`config.mk`:
```
export PLATFORM = ihp-sg13g2
export DESIGN_NAME = regfile_write_arbiter
export DESIGN_NICKNAME = d
export VERILOG_FILES = /design/src/rtl/regfile_pkg.sv /design/src/rtl/rr_arb2.sv /design/src/rtl/regfile_write_arbiter.sv
export SDC_FILE = /design/constraint.sdc
export NUM_CORES = 1
export LEC_CHECK = 0
export ABC_CLOCK_PERIOD_IN_PS = 2700
export BUFFER_PORTS_ARGS = -buffer_cell sg13g2_buf_2
export CAP_MARGIN = 20
export CORE_ASPECT_RATIO = 1.5
export CORE_MARGIN = 17
export CORE_UTILIZATION = 45
export CTS_BUF_LIST = sg13g2_buf_4
export DETAILED_ROUTE_END_ITERATION = 7
export HOLD_SLACK_MARGIN = 0.15
export PLACE_DENSITY = 0.71
export SLEW_MARGIN = 20
export SYNTH_ARGS = -nofsm -noshare
export SYNTH_HDL_FRONTEND = slang
export SYNTH_SLANG_ARGS = --single-unit
export TNS_END_PERCENT = 30
```
`constraint.sdc`:
```
create_clock -name clock -period 2.7 [get_ports clock]
set_clock_uncertainty 0.2 [all_clocks]
set_input_delay 0 -clock clock [delete_from_list [all_inputs] [get_ports clock]]
set_output_delay 0 -clock clock [all_outputs]
set_load 0.03 [all_outputs]
```
`src/rtl/regfile_pkg.sv`:
```
// Shared definitions for the register-file writeback arbiter: default widths,
// the round-robin pointer encoding and the writeback request record.
package regfile_pkg;

    localparam int DATA_W = 32;
    localparam int ADDR_W = 5;
    localparam int NREG   = 2 ** ADDR_W;

    // Requester that wins when both request in the same cycle.
    typedef enum logic {
        RR_REQ0 = 1'b0,
        RR_REQ1 = 1'b1
    } rr_ptr_t;

    // One writeback request at the default widths.
    typedef struct packed {
        logic              valid;
        logic [ADDR_W-1:0] addr;
        logic [DATA_W-1:0] data;
    } wr_req_t;

    // The pointer always moves to the requester that was not just served.
    function automatic rr_ptr_t rr_after_grant(input logic granted_req1);
        return granted_req1 ? RR_REQ0 : RR_REQ1;
    endfunction

endpackage

```
`src/rtl/rr_arb2.sv`:
```
// Two-input round-robin arbiter. Grants are combinational from the valids and
// the pointer; the pointer moves away from whichever requester was served.
// While reset is low no grant is issued.
module rr_arb2
    import regfile_pkg::*;
(
    input  logic       clock,
    input  logic       reset,
    input  logic [1:0] valid,
    output logic [1:0] grant
);

    rr_ptr_t ptr_reg;
    rr_ptr_t ptr_next;

    // Pointer register; after reset requester 0 holds priority.
    always_ff @(posedge clock or negedge reset) begin
        if (!reset) begin
            ptr_reg <= RR_REQ0;
        end else begin
            ptr_reg <= ptr_next;
        end
    end

    // Grant selection and pointer update; a lone requester is always served,
    // a tie goes to the pointer holder, and an idle cycle leaves the pointer.
    always_comb begin
        grant    = 2'b00;
        ptr_next = ptr_reg;
        if (reset) begin
            if (valid[0] && (!valid[1] || (ptr_reg == RR_REQ0))) begin
                grant    = 2'b01;
                ptr_next = rr_after_grant(1'b0);
            end else if (valid[1]) begin
                grant    = 2'b10;
                ptr_next = rr_after_grant(1'b1);
            end
        end
    end

endmodule

```
`src/rtl/regfile_write_arbiter.sv`:
```
// Writeback arbiter in front of the register file. Two requesters (ALU and
// load paths) share one write port; the winner's address/data is registered
// and presented to the register file one cycle after the transfer. A pending
// mask marks registers whose result is still outstanding.
module regfile_write_arbiter
    import regfile_pkg::*;
#(
    parameter int DATA_W = regfile_pkg::DATA_W,
    parameter int ADDR_W = regfile_pkg::ADDR_W
) (
    input  logic                    clock,
    input  logic                    reset,
    input  logic                    req0_valid,
    input  logic [ADDR_W-1:0]       req0_addr,
    input  logic [DATA_W-1:0]       req0_data,
    output logic                    req0_ready,
    input  logic                    req1_valid,
    input  logic [ADDR_W-1:0]       req1_addr,
    input  logic [DATA_W-1:0]       req1_data,
    output logic                    req1_ready,
    input  logic                    rsv_valid,
    input  logic [ADDR_W-1:0]       rsv_addr,
    output logic [(2**ADDR_W)-1:0]  busy,
    output logic                    enc,
    output logic [ADDR_W-1:0]       addrc,
    output logic [DATA_W-1:0]       datac
);

    localparam int NREG = 2 ** ADDR_W;

    // Request record at this instance's widths.
    typedef struct packed {
        logic              valid;
        logic [ADDR_W-1:0] addr;
        logic [DATA_W-1:0] data;
    } req_t;

    req_t              req [2];
    logic [1:0]        valid_vec;
    logic [1:0]        grant;
    logic [ADDR_W-1:0] sel_addr;
    logic [DATA_W-1:0] sel_data;

    logic              enc_reg;
    logic [ADDR_W-1:0] addrc_reg;
    logic [DATA_W-1:0] datac_reg;
    logic [NREG-1:0]   busy_reg;
    logic [NREG-1:0]   set_vec;
    logic [NREG-1:0]   clr_vec;

    assign req[0] = '{valid: req0_valid, addr: req0_addr, data: req0_data};
    assign req[1] = '{valid: req1_valid, addr: req1_addr, data: req1_data};

    genvar gi;
    generate
        for (gi = 0; gi < 2; gi++) begin : g_valid
            assign valid_vec[gi] = req[gi].valid;
        end
    endgenerate

    rr_arb2 u_arb (
        .clock (clock),
        .reset (reset),
        .valid (valid_vec),
        .grant (grant)
    );

    // Ready depends only on valids and the pointer, never on the payload.
    assign req0_ready = grant[0];
    assign req1_ready = grant[1];

    // Payload of the granted requester; defaults to req0 when idle.
    always_comb begin
        sel_addr = req[0].addr;
        sel_data = req[0].data;
        if (grant[1]) begin
            sel_addr = req[1].addr;
            sel_data = req[1].data;
        end
    end

    // Write-port register: a transfer becomes a write in the following cycle;
    // without a transfer the enable drops and address/data hold.
    always_ff @(posedge clock or negedge reset) begin
        if (!reset) begin
            enc_reg   <= 1'b0;
            addrc_reg <= '0;
            datac_reg <= '0;
        end else begin
            enc_reg <= |grant;
            if (|grant) begin
                addrc_reg <= sel_addr;
                datac_reg <= sel_data;
            end
        end
    end

    // Pending mask, one flop per register: a reservation sets, the write
    // currently on the port clears, and a reservation wins a same-edge clash.
    generate
        for (gi = 0; gi < NREG; gi++) begin : g_busy
            assign set_vec[gi] = rsv_valid && (rsv_addr == ADDR_W'(gi));
            assign clr_vec[gi] = enc_reg && (addrc_reg == ADDR_W'(gi));

            // Per-register pending flag update.
            always_ff @(posedge clock or negedge reset) begin
                if (!reset) begin
                    busy_reg[gi] <= 1'b0;
                end else begin
                    busy_reg[gi] <= set_vec[gi] || (busy_reg[gi] && !clr_vec[gi]);
                end
            end
        end
    endgenerate

    assign enc   = enc_reg;
    assign addrc = addrc_reg;
    assign datac = datac_reg;
    assign busy  = busy_reg;

endmodule
```
# == Yosys cells after proc, flatten, opt, wreduce, memory -nomap -nowiden ==
# Index checks and enable logic that the tools add are counted.
# word_totals
register_bits,71
inputBits,84
out_inout_bits,72
# op_classes
n_eq_ne,62
n_mux,7
bitwise,1
n_reduce_logical,168
# ops
op,count
$eq 5x5->1 const B,32
$logic_and 1x1->1,97
$eq 5x4->1 const B,16
$eq 5x3->1 const B,8
$logic_not 1->1,33
$logic_or 1x1->1,33
$mux 32,1
$eq 5x2->1 const B,4
$eq 5x1->1 const B,2
$logic_not 5->1,2
$mux 2,3
$mux 5,1
$mux 1,2
$reduce_and 2->1,1
$reduce_bool 2->1,1
$reduce_or 2->1,1
$not 1->1,1

# == Logic depth before layout (Yosys ltp) ==
# Gate-level depths: netlist (run 1).
# logic_depth
word_depth,6
depth_mapped,7
depth_no_buf,3

# == Modules after synthesis ==
# Synthesis (run 1) repeated with hierarchy kept, for this count alone.
# unflattened
hier_cells,397
hier_area_um2,6352.2
# by_module_without_submodules
module,n_inst,cells_each,area_per_inst_um2
regfile_write_arbiter,1,389,6247.0
rr_arb2,1,8,105.2

# == Worst setup path before layout (run 1) ==
# Ideal clock, no wire load.
# synth_timing
kind,register to register
from,reg addrc_reg[4] (netlist: addrc[4])
to,reg busy_reg[12] (netlist: busy[12])
t_arrival_ps,748
required_ps,2378
setup_slack_ps,1630
stages_incl_launch_ff,6
path_buffers,2
period_less_slack_ps,1070
cell_sequence,dfrbpq_1 -> nand2b_1 -> buf_2 -> buf_2 -> nor3_1 -> o21ai_1
# synth_between
elab_chain_cells,5
# synth_rtl
item,line,rtl
start: declaration,regfile_write_arbiter.sv:45,logic [ADDR_W-1:0] addrc_reg;
start signal: assignment,regfile_write_arbiter.sv:92,addrc_reg <= sel_addr;
$eq 5x4->1,regfile_write_arbiter.sv:103,assign clr_vec[gi] = enc_reg && (addrc_reg == ADDR_W'(gi));
$logic_and 1x1->1,regfile_write_arbiter.sv:103,
$logic_not 1->1,regfile_write_arbiter.sv:110,busy_reg[gi] <= set_vec[gi] || (busy_reg[gi] && !clr_vec[gi]);
$logic_and 1x1->1,regfile_write_arbiter.sv:110,
$logic_or 1x1->1,regfile_write_arbiter.sv:110,
end signal: indexed assignment,regfile_write_arbiter.sv:110,
end: declaration,regfile_write_arbiter.sv:47,logic [NREG-1:0] busy_reg;
# No other way between the ends.
# A chain may end at the register's enable or synchronous reset.

# == Final worst setup path (run 1) ==
# layout_timing
from,in rsv_addr[0]
to,reg busy_reg[28] (netlist: busy[28])
# layout_between
elab_chain_cells,3
# layout_rtl
item,line,rtl
start: declaration,regfile_write_arbiter.sv:22,"input logic [ADDR_W-1:0] rsv_addr,"
$eq 5x5->1,regfile_write_arbiter.sv:102,assign set_vec[gi] = rsv_valid && (rsv_addr == ADDR_W'(gi));
$logic_and 1x1->1,regfile_write_arbiter.sv:102,
$logic_or 1x1->1,regfile_write_arbiter.sv:110,
# No other way between the ends.

==> results of run 1 <==
power by group:
part | switching (mW) | internal, mW
clock network | 0.263 | 0.239
registers | 0.111 | 1.77
logic | 0.671 | 0.672
synthesized netlist by cell type (6+ instances only):
library cell / instances
and4_1: 37
nand2_1: 8
nor3_2: 28
buf_2: 21
nand3_1: 24
buf_1: 19
buf_4: 8
buf_8: 6
dfrbpq_1: 71
a221oi_1: 37
nor2b_2: 20
nor3_1: 37
o21ai_1: 34
nand2b_1: 44
nand4_1: 9
inv_1: 66
nor2b_1: 22
per-layer routing:
metal | share of wire, % | up-vias | GRT usage (%)
Metal4 | 9.5 | 4 | 1.01
Metal2 | 52 | 2473 | 30.2
Metal3 | 38 | 347 | 14.7
Metal5 | 0.021 | - | 0
Metal1 | - | 2526 | -
critical path: stages:
cell           delay, ps
dlygate4sd3_1        370
buf_2                100
dlygate4sd3_1        400
nor2_2                70
dlygate4sd3_1        500
nand3_1              110
dlygate4sd3_1        410
nand2_1               40
dlygate4sd3_1        370
area by class of cell:
| cell class | count | area [µm²] |
|---|---|---|
| Inverter | 68 | 374 |
| Timing Repair Buffer | 395 | 4670 |
| Clock inverter | 9 | 49.0 |
| Multi-Input combinational cell | 309 | 3480 |
| Clock buffer | 17 | 247 |
| Sequential cell | 71 | 3480 |
| Fill cell | 757 | 5000 |
path summary, 6_finish.rpt:
kind / to / cells past startpoint / slack, ps / from
worst min register to register: busy[19] / 2 / 110 / busy[19]
worst min-delay path: busy[19] / 2 / 110 / busy[19]
worst max-delay path: busy[28] / 9 / 320 / rsv_addr[0]
min in group asynchronous: datac[31] / 3 / 270 / reset
worst max register to register: datac[21] / 9 / 350 / u_arb.ptr_reg
max in group asynchronous: busy[7] / 7 / 1050 / reset
kinds of logic after synthesis:
family / count (synthesis) / share of synthesized area (%)
buffers and inverters: 126 / 14.1
AND/OR/NAND/NOR: 237 / 32.4
AO/OA/AOI/OAI: 72 / 10.5
flip-flops: 71 / 42.9
==> results.toml, run 1 <==
[finish]
final_common_cell = "dlygate4sd3_1"
num_antenna_cells = 0
instances_no_fill = 869
drive_gt1_share_pct = 25.7
final_area_mm2 = 0.0123
postLayoutCoreUtil_pct = 71.1
syn_to_final_growth_pct = 51.8
finalNetCount = 946
mostFrequentLayoutCells = "dlygate4sd3_1 (168), buf_2 (155), inv_1 (75), buf_1 (72), dfrbpq_1 (71)"

[global_route]
grt_pass1_vias = 5062
track_usage_pct = 11.1
grt_antenna_before_repair = 0
grt_max_degree = 17
grt_pass1_wl_um = 35500
overflow = 0

[route]
via_per_inst = 6.16
dr.pass1.iters = 5
dr_wl_metal4_um = 2290
drc = 0
wl_metal2_um = 12500
detail-route-antenna-nets = 0
routed_wl_um = 24000
drt-initial-drc-count = 480
dr_wl_metal3_um = 9180
vias = 5350
drt-wirelength-per-cell_um = 27.6

[sta]
tightest_slew_ps = 449
maxSlewViolCount = 0
rsz0062_at_grt = "no"
timing.setup.tns_ps = 0
slew-limit-headroom_pct = 82.1
hold_violations = 0
holdWs_ps = 115
drv_fanout = 1
min_period_ps = 2380
layout_setup_ws_ps = 324
maxClockFrequency_ghz = 0.421
setup_viol = 0
fin_crit_sh_pct = 88.0

[power_and_ir_drop]
ir_drop_mv = 4.03
powerDensity_mw_per_mm2 = 303
power.leakage_nw = 433
p_total_mw = 3.73

[placed_design]
dpl.cell_count = 675
gp_congestion = 0.580
portBuffers = 155
dp_hpwl_um = 15400
dpl_cell_area_mm2 = 0.00926
place_ws_ps = 1150

[floorplanning]
core_region_area_mm2 = 0.0173
fp.dieH_um = 198
start_util_pct = 46.8
core.rowCount = 42
ios = 156
design.die.area_mm2 = 0.0285
fp.dieW_um = 144
nWellTaps = 0

[synthesis]
synth_fp_nets = 590
synth_seq_cells = 71
synth_top_cells_by_area = "dfrbpq_1 (43%), a221oi_1 (6.6%), and4_1 (6.6%)"
yosysTopAreaCellShare_pct = 42.9
synth_ff_type = "dfrbpq_1"
netlist_instances = 506
synth_top_cell_by_area = "dfrbpq_1"
ys_warn_count = 1
yosysSeqAreaShare_pct = 42.9
syn_area_mm2 = 0.00810
avgSynthCellArea_um2 = 16.0
ys_types = 24

[clocking]
cts_tree = "done"
cts-root-buf = "buf_4"
cts_setup_buffers = 0
numClockSinks = 71
htree_levels = 4
cts_max_path_buffers = 2
cts_resized = 0
clk_latency_ps = 290
numCtsBuffers = 17
holdBufCountCts = 141
clk_transition_reported_paths_ps = 50

[run]
drv_cap = 0

[worst_setup_path]
crit_type = "in -> reg"
crit_path_max_fanout = 8
startpoint_type = "primary input"
timing.critical_path.required_ps = 2680
crit_arrival_ps = 2350
cp-end-kind = "flop"

[worst_hold_path]
hold_path_class = "reg -> reg"

[run_status]
violations = "max-fanout violations"
status = "finished with violations"
Power figures use the tool's default switching activity.
==> inputs of run 2 (changes only) <==
--- a/config.mk
+++ b/config.mk
@@ -10,11 +10,12 @@
 export CAP_MARGIN = 20
 export CORE_ASPECT_RATIO = 1.5
 export CORE_MARGIN = 17
-export CORE_UTILIZATION = 45
+export CORE_UTILIZATION = 58
 export CTS_BUF_LIST = sg13g2_buf_4
 export DETAILED_ROUTE_END_ITERATION = 7
 export HOLD_SLACK_MARGIN = 0.15
-export PLACE_DENSITY = 0.71
+export PLACE_DENSITY = 0.89
+export SKIP_LAST_GASP = 1
 export SLEW_MARGIN = 20
 export SYNTH_ARGS = -nofsm -noshare
 export SYNTH_HDL_FRONTEND = slang
==> run 2 against run 1 <==
Against the previous run:
- hold slack better by 5.0 ps
- combinational power is 4% higher
- wire length is 29% higher
- sequential power hardly changed
- largest cell class unchanged
- the run still ends with max-fanout violations unresolved
==> results.toml, run 2 (synthesized netlist as in run 1, its figures left out) <==
[clocking]
cts_setup_buffers = 0
clk_latency_ps = 300
numClockSinks = 71
cts_resized = 0
cts_max_path_buffers = 2
cts-root-buf = "buf_4"
htree_levels = 4
clk_transition_reported_paths_ps = 40
cts_tree = "done"
numCtsBuffers = 17

[placed_design]
portBuffers = 155
gp_congestion = 0.554
dp_hpwl_um = 15100

[power_and_ir_drop]
powerDensity_mw_per_mm2 = 311
power.leakage_nw = 222
ir_drop_mv = 4.80
p_total_mw = 3.82

[worst_setup_path]
rr_worst_depth = 8
crit_top_cell = "dlygate4sd3_1"
crit_arrival_ps = 2490
crit_family = "buffers and inverters"
critPathBufInv = 7
cp-end-kind = "flop"
crit_end = "busy[3]"
crit_path_max_fanout = 8
r2r_start = "u_arb.ptr_reg"
rr_endpoint = "datac[7]"
timing.critical_path.required_ps = 2680
cp_slowest_cell = "dlygate4sd3_1"
crit_type = "in -> reg"
worstPathCellList = "dlygate4sd3_1, buf_2, dlygate4sd3_1, nor2b_1, dlygate4sd3_1, buf_1, nand4_1, dlygate4sd3_1, o21ai_1, dlygate4sd3_1"
slowest_delay_ps = 430
r2r_setup_slack_ps = 270
cp-startpoint = "rsv_addr[4]"
worst-path-stages = 10
startpoint_type = "primary input"

[run]
drv_cap = 0

[run_status]
violations = "max-fanout violations"
status = "finished with violations"

[route]
drc = 0
drt-initial-drc-count = 894
vias = 6106
detail-route-antenna-nets = 0
routed_wl_um = 30900
via_per_inst = 7.06
drt-wirelength-per-cell_um = 35.7
dr.pass1.iters = 5

[global_route]
grt_pass1_wl_um = 39900
grt_max_degree = 17
grt_antenna_before_repair = 0
overflow = 0
track_usage_pct = 15.6
grt_pass1_vias = 5343

[floorplanning]
core_region_area_mm2 = 0.0134
ios = 156
nWellTaps = 0
core.rowCount = 37
design.die.area_mm2 = 0.0233
fp.dieH_um = 179
start_util_pct = 60.4
fp.dieW_um = 131

[sta]
maxSlewViolCount = 0
maxClockFrequency_ghz = 0.398
fin_crit_sh_pct = 93.1
min_period_ps = 2510
drv_fanout = 1
setup_viol = 0
hold_violations = 0
tightest_slew_ps = 448
rsz0062_at_grt = "no"
timing.setup.tns_ps = 0
slew-limit-headroom_pct = 82.1

[finish]
num_antenna_cells = 0
final_common_cell = "dlygate4sd3_1"
syn_to_final_growth_pct = 51.3
drive_gt1_share_pct = 25.8
fillers = 305
finalNetCount = 942
mostFrequentLayoutCells = "dlygate4sd3_1 (166), buf_2 (155), inv_1 (75), dfrbpq_1 (71), buf_1 (70)"

[worst_hold_path]
hold_path_class = "reg -> reg"
min_from = "busy[14]"
[run 2: cell count changes in the layout (fill, tap and decap cells not counted)]
cell           change
buf_1              -2
dlygate4sd3_1      -2
[run 2: per-layer routing]
metal / routed length (µm) / up-vias / global-route usage (%)
Metal2: 14500 / 2899 / 44.5
Metal1: - / 2512 / -
Metal5: 55 / - / 0
Metal3: 11200 / 689 / 19.6
Metal4: 5190 / 6 / 2.47
[run 2: final cells by class]
class                   instances  area (µm²)  area share (%)
clock buffers                  17         247            2.01
clock inverters                 9        49.0           0.400
inverters                      68         374            3.05
multi-input cells             309        3480            28.4
flip-flops and latches         71        3480            28.4
repair buffers                391        4620            37.7
[run 2: report_power, final]
part / switching, mW / internal (mW)
logic: 0.730 / 0.664
clock network: 0.280 / 0.239
registers: 0.132 / 1.77
[run 2: stage by stage]
step / hold slack [ps] / instance area (µm²) / utilization, % / instances / setup WS (ps)
finish: 120 / 12300 / 91.3 / 865 / 185
global route: 142 / 12300 / 91.3 / 865 / 122
global placement: 1.28 / 9250 / 68.9 / 673 / 1230
floorplan: -103 / 8100 / - / 506 / 1630
detailed placement: 9.68 / 9250 / 68.9 / 673 / 1150
CTS: -203 / 11800 / 88.2 / 840 / 353
[run 2: worst min path at each step]
stage / endpoint / slack [ps] / cells past startpoint
6_report: busy[14] / 120 / 2
5_1_grt: datac[16] / 140 / 5
4_1_cts: datac[18] / -200 / 4
3_5_place_dp: busy[23] / 10 / 3
3_3_place_gp: busy[23] / 1 / 3
2_1_floorplan: addrc[0] / -100 / 0
[run 2: what timing repair did]
action | 4_1_cts | 5_1_grt
hold endpoints to repair | 88 | 28
hold buffers | 141 | 25
endpoints found under the setup margin | 0 | 0
[run 2: tightest hold or removal path, delay by kind of cell (launching register included)]
kind	cells	cell delay [ps]
flip-flops	1	190
AO/OA/AOI/OAI	1	60
buffers and inverters	1	30
==> inputs of run 3 (changes only) <==
==> constraint.sdc (replaced) <==
create_clock -name clock -period 2.7 [get_ports clock]
set_clock_uncertainty 0.2 [all_clocks]
set_input_delay 0.27 -clock clock [delete_from_list [all_inputs] [get_ports clock]]
set_output_delay 0.27 -clock clock [all_outputs]
set_load 0.03 [all_outputs]
==> run 3 against run 2 <==
Against the previous run:
- the run still ends with max-fanout violations unresolved
- maximum frequency grew 1.0%
- combinational power grew 9%
- highest routed layer unchanged
- critical path type unchanged
- global-route usage shrank 0.21 points
- register-to-register slack gained 190 ps
- sequential cell count is the same
==> results.toml, run 3 (synthesized netlist as in run 1, its figures left out) <==
[run_status]
status = "finished with violations"
violations = "max-fanout violations"

[floorplanning]
design.die.area_mm2 = 0.0233
start_util_pct = 60.4
ios = 156
fp.dieH_um = 179
core_region_area_mm2 = 0.0134
core.rowCount = 37
nWellTaps = 0
fp.dieW_um = 131

[sta]
tightest_slew_ps = 429
slew-limit-headroom_pct = 82.9
drv_fanout = 1
fin_crit_sh_pct = 92.2
maxSlewViolCount = 0
min_period_ps = 2490
hold_violations = 0
setup_viol = 0
timing.setup.tns_ps = 0
maxClockFrequency_ghz = 0.402
rsz0062_at_grt = "no"

[clocking]
numClockSinks = 71
cts-root-buf = "buf_4"
cts_max_path_buffers = 2
holdBufCountCts = 138
clk_latency_ps = 290
clk_transition_reported_paths_ps = 40
numCtsBuffers = 17
htree_levels = 4
cts_setup_buffers = 0
cts_tree = "done"
cts_resized = 0

[worst_setup_path]
startpoint_type = "primary input"
cp-end-kind = "flop"
crit_arrival_ps = 2460
r2r_setup_slack_ps = 460
timing.critical_path.required_ps = 2670
crit_type = "in -> reg"
crit_path_max_fanout = 8

[finish]
final_common_cell = "buf_2"
finalNetCount = 916
instances_no_fill = 839
postLayoutCoreUtil_pct = 88.0
final_area_mm2 = 0.0118
drive_gt1_share_pct = 26.7
mostFrequentLayoutCells = "buf_2 (156), dlygate4sd3_1 (138), inv_1 (75), dfrbpq_1 (71), buf_1 (71)"
syn_to_final_growth_pct = 45.8
num_antenna_cells = 0

[route]
drt-wirelength-per-cell_um = 30.6
drt-initial-drc-count = 696
dr_wl_metal4_um = 3430
wl_metal2_um = 13000
routed_wl_um = 25700
dr.pass1.iters = 5
vias = 5529
dr_wl_metal3_um = 9250
via_per_inst = 6.59
drc = 0
detail-route-antenna-nets = 0

[global_route]
grt_max_degree = 17
overflow = 0
grt_pass1_vias = 5312
track_usage_pct = 15.4
grt_antenna_before_repair = 0
grt_pass1_wl_um = 39200

[placed_design]
portBuffers = 155
gp_congestion = 0.568
dpl_cell_area_mm2 = 0.00927
dp_hpwl_um = 15000
dpl.cell_count = 675

[power_and_ir_drop]
power.leakage_nw = 234
p_total_mw = 3.91
powerDensity_mw_per_mm2 = 331
ir_drop_mv = 2.77

[run]
drv_cap = 0

[worst_hold_path]
hold_path_class = "reg -> reg"
run 3: worst paths after layout:
kind                               start         to  depth (start not counted)
min                              busy[1]    busy[1]                          2
max in group asynchronous          reset    busy[0]                          8
max                                reset   datac[8]                          9
min reg2reg                      busy[1]    busy[1]                          2
max reg2reg                u_arb.ptr_reg  datac[27]                          8
min in group asynchronous          reset  datac[15]                          2
run 3: final cells by class:
type	count	area [µm²]
Timing Repair Buffer	365	4180
Multi-Input combinational cell	309	3480
Sequential cell	71	3480
Fill cell	371	1610
Inverter	68	374
Clock buffer	17	247
Clock inverter	9	49.0
run 3: power breakdown:
| part | internal, mW | total, mW | switching [mW] |
|---|---|---|---|
| registers | 1.77 | 1.89 | 0.121 |
| logic | 0.795 | 1.51 | 0.711 |
| clock network | 0.239 | 0.516 | 0.276 |
| total | 2.80 | 3.91 | 1.11 |
run 3: worst max-delay path: stages:
cell           delay, ps
dlygate4sd3_1        350
buf_2                140
buf_1                200
buf_1                200
buf_1                220
and4_1               210
dlygate4sd3_1        420
nor3_2                60
dlygate4sd3_1        390
run 3: per-layer routing:
metal | vias to the layer above | global-route usage (%) | share of wire, %
Metal3 | 448 | 18.1 | 36
Metal1 | 2467 | - | -
Metal2 | 2608 | 44.7 | 51
Metal4 | 6 | 3.33 | 13
Metal5 | - | 0 | 0.054
run 3: metrics by stage:
step	hold WS, ps	worst slack (ps)
final	162	210
after global routing	167	145
after CTS	151	414
after detailed placement	88.9	939
after global placement	88.2	1020
after floorplan	81.1	1430
